$ cat src/rtl/uart_rx_if.sv
// Serial-line and receive-strobe bundle between a UART receiver and the fabric side.
// The slave modport is the receiver; the master modport drives the line and consumes the strobes.
interface uart_rx_if #(
  parameter int DATA_WIDTH = 8
);
  logic                  serial_in;
  logic [DATA_WIDTH-1:0] rx_data;
  logic                  data_valid;
  logic                  parity_error;
  logic                  framing_error;
  logic                  busy;

  modport master (
    output serial_in,
    input  rx_data, data_valid, parity_error, framing_error, busy
  );

  modport slave (
    input  serial_in,
    output rx_data, data_valid, parity_error, framing_error, busy
  );
endinterface

$ cat src/rtl/uart_rx.sv
// Oversampling UART receiver: start, DATA_WIDTH bits LSB first, optional parity, one stop bit.
// Each bit is taken once at mid-bit; completed words are handed out with one-cycle strobes.
module uart_rx #(
  parameter int DATA_WIDTH     = 8,
  parameter int CLOCKS_PER_BIT = 8,
  parameter int PARITY_EN      = 1,
  parameter int PARITY_ODD     = 0,
  parameter int SYNC_STAGES    = 3
) (
  input  logic     clk,
  input  logic     reset,
  uart_rx_if.slave bus
);

  localparam int NBITS = DATA_WIDTH + PARITY_EN + 1;
  localparam int TW    = $clog2(CLOCKS_PER_BIT);
  localparam int BW    = $clog2(NBITS);

  // START samples one tick early because the detect edge already consumed tick 0.
  localparam logic [TW-1:0] TICK_HALF = TW'(CLOCKS_PER_BIT / 2 - 2);
  localparam logic [TW-1:0] TICK_LAST = TW'(CLOCKS_PER_BIT - 1);
  localparam logic [BW-1:0] LAST_DATA = BW'(DATA_WIDTH - 1);

  typedef enum logic [2:0] {
    WAIT_HIGH,
    IDLE,
    START,
    DATA,
    PARITY,
    STOP
  } state_e;

  state_e                  state_q;
  logic [SYNC_STAGES-1:0]  sync_q;
  logic [SYNC_STAGES-1:0]  sync_d;
  logic [TW-1:0]           tick_q;
  logic [BW-1:0]           bit_idx_q;
  logic [DATA_WIDTH-1:0]   shreg_q;
  logic                    par_q;
  logic [DATA_WIDTH-1:0]   rx_data_q;
  logic                    data_valid_q;
  logic                    parity_error_q;
  logic                    framing_error_q;
  logic                    busy_q;
  logic                    rxs;
  logic                    tick_hit;
  logic                    parity_err_d;

  assign sync_d       = {sync_q[SYNC_STAGES-2:0], bus.serial_in};
  assign rxs          = sync_q[SYNC_STAGES-1];
  assign tick_hit     = (tick_q == TICK_LAST);
  assign parity_err_d = (PARITY_EN != 0) && ((^shreg_q ^ par_q) != 1'(PARITY_ODD));

  // Idle level is 1, so the synchronizer resets high to avoid a false start.
  always_ff @(posedge clk) begin
    if (reset) sync_q <= '1;
    else       sync_q <= sync_d;
  end

  always_ff @(posedge clk) begin
    if (reset) begin
      state_q         <= WAIT_HIGH;
      tick_q          <= '0;
      bit_idx_q       <= '0;
      shreg_q         <= '0;
      par_q           <= 1'b0;
      rx_data_q       <= '0;
      data_valid_q    <= 1'b0;
      parity_error_q  <= 1'b0;
      framing_error_q <= 1'b0;
      busy_q          <= 1'b0;
    end else begin
      data_valid_q    <= 1'b0;
      parity_error_q  <= 1'b0;
      framing_error_q <= 1'b0;
      case (state_q)
        WAIT_HIGH: begin
          if (rxs) state_q <= IDLE;
        end
        IDLE: begin
          if (!rxs) begin
            state_q <= START;
            tick_q  <= '0;
            busy_q  <= 1'b1;
          end
        end
        START: begin
          if (tick_q == TICK_HALF) begin
            tick_q <= '0;
            if (rxs) begin
              state_q <= IDLE;
              busy_q  <= 1'b0;
            end else begin
              state_q   <= DATA;
              bit_idx_q <= '0;
            end
          end else begin
            tick_q <= tick_q + 1'b1;
          end
        end
        DATA: begin
          tick_q <= tick_hit ? '0 : tick_q + 1'b1;
          if (tick_hit) begin
            // LSB arrives first, so shifting in from the top lands it at bit 0.
            shreg_q   <= {rxs, shreg_q[DATA_WIDTH-1:1]};
            bit_idx_q <= bit_idx_q + 1'b1;
            if (bit_idx_q == LAST_DATA) state_q <= (PARITY_EN != 0) ? PARITY : STOP;
          end
        end
        PARITY: begin
          tick_q <= tick_hit ? '0 : tick_q + 1'b1;
          if (tick_hit) begin
            par_q     <= rxs;
            bit_idx_q <= bit_idx_q + 1'b1;
            state_q   <= STOP;
          end
        end
        STOP: begin
          tick_q <= tick_hit ? '0 : tick_q + 1'b1;
          if (tick_hit) begin
            busy_q <= 1'b0;
            if (rxs) begin
              rx_data_q      <= shreg_q;
              data_valid_q   <= 1'b1;
              parity_error_q <= parity_err_d;
              state_q        <= IDLE;
            end else begin
              // A low stop may be a break; wait for the line to recover before re-arming.
              framing_error_q <= 1'b1;
              state_q         <= WAIT_HIGH;
            end
          end
        end
        default: state_q <= WAIT_HIGH;
      endcase
    end
  end

  assign bus.rx_data       = rx_data_q;
  assign bus.data_valid    = data_valid_q;
  assign bus.parity_error  = parity_error_q;
  assign bus.framing_error = framing_error_q;
  assign bus.busy          = busy_q;

endmodule

$ cat src/flat_wrapper.sv
// flat-port wrapper written by rule: the top's interface ports become plain ports
module uart_rx_flat 
#(
  parameter int DATA_WIDTH     = 8,
  parameter int CLOCKS_PER_BIT = 8,
  parameter int PARITY_EN      = 1,
  parameter int PARITY_ODD     = 0,
  parameter int SYNC_STAGES    = 3
)
  (clk, reset, bus_serial_in, bus_rx_data, bus_data_valid, bus_parity_error, bus_framing_error, bus_busy);
  uart_rx_if #(.DATA_WIDTH(DATA_WIDTH)) bus_i ();
  input  logic clk;
  input  logic reset;
  input wire logic [$bits(bus_i.serial_in)-1:0] bus_serial_in;
  output wire logic [$bits(bus_i.rx_data)-1:0] bus_rx_data;
  output wire logic [$bits(bus_i.data_valid)-1:0] bus_data_valid;
  output wire logic [$bits(bus_i.parity_error)-1:0] bus_parity_error;
  output wire logic [$bits(bus_i.framing_error)-1:0] bus_framing_error;
  output wire logic [$bits(bus_i.busy)-1:0] bus_busy;
  assign bus_i.serial_in = bus_serial_in;
  assign bus_rx_data = bus_i.rx_data;
  assign bus_data_valid = bus_i.data_valid;
  assign bus_parity_error = bus_i.parity_error;
  assign bus_framing_error = bus_i.framing_error;
  assign bus_busy = bus_i.busy;
  uart_rx #(.DATA_WIDTH(DATA_WIDTH), .CLOCKS_PER_BIT(CLOCKS_PER_BIT), .PARITY_EN(PARITY_EN), .PARITY_ODD(PARITY_ODD), .SYNC_STAGES(SYNC_STAGES)) u_core (.clk(clk), .reset(reset), .bus(bus_i));
endmodule
$ cat config.mk
export PLATFORM = ihp-sg13g2
export DESIGN_NAME = uart_rx_flat
export DESIGN_NICKNAME = d
export VERILOG_FILES = /design/src/rtl/uart_rx_if.sv /design/src/rtl/uart_rx.sv /design/src/flat_wrapper.sv
export SDC_FILE = /design/constraint.sdc
export NUM_CORES = 1
export LEC_CHECK = 0
export BUFFER_PORTS_ARGS = -buffer_cell sg13g2_buf_2
export CORE_MARGIN = 30
export CORE_UTILIZATION = 33
export CTS_CLUSTER_DIAMETER = 40
export DETAILED_ROUTE_END_ITERATION = 10
export PLACE_DENSITY = 0.59
export SETUP_SLACK_MARGIN = 0.2
export SYNTH_ARGS = -nofsm -noshare
export SYNTH_HDL_FRONTEND = slang
export SYNTH_SLANG_ARGS = --single-unit
$ cat constraint.sdc
create_clock -name clk -period 1.2 [get_ports clk]
set_input_delay 0.36 -clock clk [delete_from_list [all_inputs] [get_ports clk]]
set_output_delay 0.36 -clock clk [all_outputs]
set_load 0.005 [all_outputs]
==> impl_metrics.yaml <==
power:
  power.leakage_uw: 0.368
  power.switching_uw: 329
  vdd_ir_drop_max_mv: 2.97
  internal_power_uw: 1850
  power.clock.fraction_pct: 26.0
  p_total_uw: 2180
  pwr-share-comb_pct: 3.2
  power.share.switching_pct: 15.1
  share_seq_of_total_power_pct: 70.7
  powerDensity_nw_per_um2: 546
synth:
  synth_simple_gate_area_share_pct: 23.2
  seq_area_frac_synth_pct: 51.4
  synth.lib_cells_used.distinct: 31
  synthMuxAreaShare_pct: 1.74
  dominant_combinational_cell_family_by_area_after_synthesis: "simple AND/OR/NAND/NOR gates"
  synth_area_per_cell_sq_um: 17.0
  netlist_area_sq_um: 3240
  synth-seq-cells: 34
  post_synth_inst_count: 191
  synth_compound_gate_area_share_pct: 12.3
  yosysWarningCount: 1
  post_synth_xor_area_fraction_pct: 3.59
run_status:
  status: "finished clean"
detailed_routing:
  detail_route.drc_violations: 0
  antenna_violating_nets_remaining: 0
  metal4WireLength_microns: 82
  drt_first_iter_violations: 85
  drt_pre_antenna_iters: 4
  metal3RoutedLength_microns: 2380
  routed_wl_microns: 5540
  avgRoutedWirePerCell_microns: 20.0
  overall_via_count_from_detail_route: 1451
  route.layer.metal2.wl_microns: 3080
  vias_per_cell: 5.24
cells_and_area:
  post_layout_nonfiller_instances: 277
  num_antenna_cells: 0
  area.growth.synth_to_final_pct: 23.2
  drive_above_1_share_pct: 28.9
  final_net_count: 276
  fillerInstances: 616
  final_design_utilization_pct: 41.3
floorplan:
  top_level_ports: 15
  num_rows: 26
  coreArea_sq_um: 9670
  die_height_microns: 159
  floorplan.die_area_sq_um: 25300
  starting_density_pct: 33.5
  dieWidth_microns: 159
  number_of_well_tap_cells_placed: 0
cts:
  ctsLongestPathBuffers: 2
  insertion_delay_ns: 0.23
  cts.root.buffer_cell: "sg13g2_buf_4"
  h-tree-depth: 3
  numCtsBuffers: 9
  numClockSinks: 34
  cts_tree: "done"
  clk_pin_slew_ns: 0.04
  hold_buffers: 0
sta:
  report.final.slew_viol_count: 0
  final.setup.worst_slack_ns: 0.182
  timing.slew.headroom_pct: 92.0
  tightest_slew_ns: 0.201
  post-route-period-util_pct: 84.9
  setup_viol_count_final: 0
  final_hold_viol_count: 0
  rsz0062_at_grt: "true"
  setup-tns-final_ns: 0
  final_period_minus_worst_setup_slack_ns: 1.02
  timing.clock.skew_ns: 0.00665
  max_frequency_ghz: 0.982
  max_fanout_violation_count: 0
place:
  detailed_placement_wirelength_estimate_microns: 3840
  io_buffer_count: 14
  numPlacedInstances: 240
  minimum_setup_slack_after_placement_ns: 0.113
  finalWeightedCongestion: 0.473
worst_setup_path:
  max_fo_critical_path: 8
  critPathKind: "flip-flop to flip-flop"
  end_kind: "flip-flop"
  timing.critical_path.from_type: "flip-flop"
  worstPathArrival_ns: 1.11
  critical_path_required_ns: 1.30
global_routing:
  grt_use_total_pct: 2.94
  antenna_found_initial: 0
  grt_max_degree: 9
  grt_pass1_wl_microns: 8490
  first_global_vias: 1454
  grt-ovfl-total: 0
hold_path:
  worst_hold_path_type: "flip-flop to flip-flop"
flow_run:
  drv_cap: 0
==> worst paths after layout <==
check / from / endpoint / slack [ns] / cells after the start
worst max-delay path: u_core.state_q[0] / u_core.bus.rx_data[6] / 0.18 / 5
worst min-delay path: u_core.sync_q[0] / u_core.sync_q[1] / 0.29 / 1
worst max register to register: u_core.state_q[0] / u_core.bus.rx_data[6] / 0.18 / 5
worst min register to register: u_core.sync_q[0] / u_core.sync_q[1] / 0.29 / 1
==> metal layers <==
metal | part of all wire (%) | track usage, %
Metal5 | 0 | 0
Metal4 | 1.5 | 0
Metal3 | 43 | 4.85
Metal2 | 56 | 7.17
==> synthesized netlist by cell type <==
cell type / instances / area share [%]
sg13g2_dfrbpq_1: 34 / 51
sg13g2_buf_4: 1 / 0.45
sg13g2_nor3_1: 6 / 1.7
sg13g2_o21ai_1: 7 / 2.0
sg13g2_nor2_1: 12 / 2.7
sg13g2_mux2_1: 2 / 1.1
sg13g2_or2_1: 4 / 1.1
sg13g2_a221oi_1: 2 / 0.90
sg13g2_buf_16: 2 / 2.8
sg13g2_xnor2_1: 8 / 3.6
sg13g2_nand3_1: 1 / 0.28
sg13g2_and4_2: 1 / 0.50
sg13g2_buf_1: 5 / 1.1
sg13g2_tiehi: 1 / 0.22
sg13g2_buf_8: 3 / 2.2
sg13g2_nand2_2: 1 / 0.34
sg13g2_nand2b_2: 3 / 1.3
sg13g2_and2_2: 3 / 1.0
sg13g2_nor4_1: 2 / 0.67
sg13g2_a21oi_1: 30 / 8.4
sg13g2_inv_1: 6 / 1.0
sg13g2_nand2b_1: 1 / 0.28
sg13g2_mux2_2: 1 / 0.62
sg13g2_a22oi_1: 3 / 1.0
sg13g2_nand3b_1: 3 / 1.2
sg13g2_or3_1: 1 / 0.39
sg13g2_nand2_1: 36 / 8.1
sg13g2_nor2_2: 3 / 1.0
sg13g2_nor2b_2: 1 / 0.39
sg13g2_and2_1: 3 / 0.84
sg13g2_nor2b_1: 5 / 1.4
==> cells by family after synthesis <==
kind of cell,Yosys count
AOI/OAI and AO/OA,42
xor gates and xnor gates,8
buffers and inverters,17
DFF,34
muxes,3
other,1
and+or+nand+nor,86
==> layout by cell type, fill, tap and decap left out, drive strengths merged <==
master	instances
and2	6
xnor2	8
buf	58
nand3	1
nor2b	6
tiehi	34
dfrbpq	34
a221oi	2
or2	4
nand2b	4
o21ai	7
a22oi	3
a21oi	30
nand2	37
nor3	6
mux2	3
inv	12
nand3b	3
nor4	2
nor2	15
and4	1
or3	1
==> repair_timing <==
item,CTS,global route
pin swaps,3,22
resized for setup,9,35
endpoints found under the hold margin,0,0
setup endpoints to repair,17,22
setup buffers,7,15
==> stage by stage <==
step | instance area [sq um] | hold WS (ns)
floorplan | 3480 | 0.266
CTS | 3730 | 0.291
global route | 3990 | 0.291
detailed placement | 3490 | 0.270
finish | 3990 | 0.286
global placement | 3490 | 0.272
==> flip-flops by register name (all words and copies together) (netlist names) <==
signal and flops:
u_core.shreg_q 8, u_core.par_q 1, u_core.bus.framing_error 1, u_core.bus.busy 1
u_core.bus.data_valid 1, u_core.sync_q 3, u_core.state_q 3, u_core.tick_q 3
u_core.bit_idx_q 4, u_core.bus.parity_error 1, u_core.bus.rx_data 8
==> critical path, cell delays in order, from the launching register on <==
cell             delay [ns]
sg13g2_dfrbpq_2        0.20
sg13g2_nor2b_2         0.11
sg13g2_and4_2          0.22
sg13g2_and2_2          0.20
sg13g2_nand2_2         0.09
sg13g2_a21oi_2         0.07
==> cell type report <==
class | count | area (sq um) | share of cell area, %
inverter | 6 | 32.7 | 0.819
clock buffer | 9 | 131 | 3.27
sequential | 34 | 1680 | 42.1
tie | 34 | 247 | 6.18
clock inverter | 6 | 32.7 | 0.819
timing repair buffer | 49 | 419 | 10.5
multi-input combinational | 139 | 1450 | 36.3
==> power groups by stage <==
stage,sequential (uW),combinational (uW),clock (uW)
after detailed placement,1560,56.7,0
after CTS,1540,62.3,590
after global routing,1540,78.9,641
after global placement,1560,56.8,0
final,1540,70.2,568
after floorplan,1560,49.6,0
Note: power is estimated with default switching activity, not from simulation.
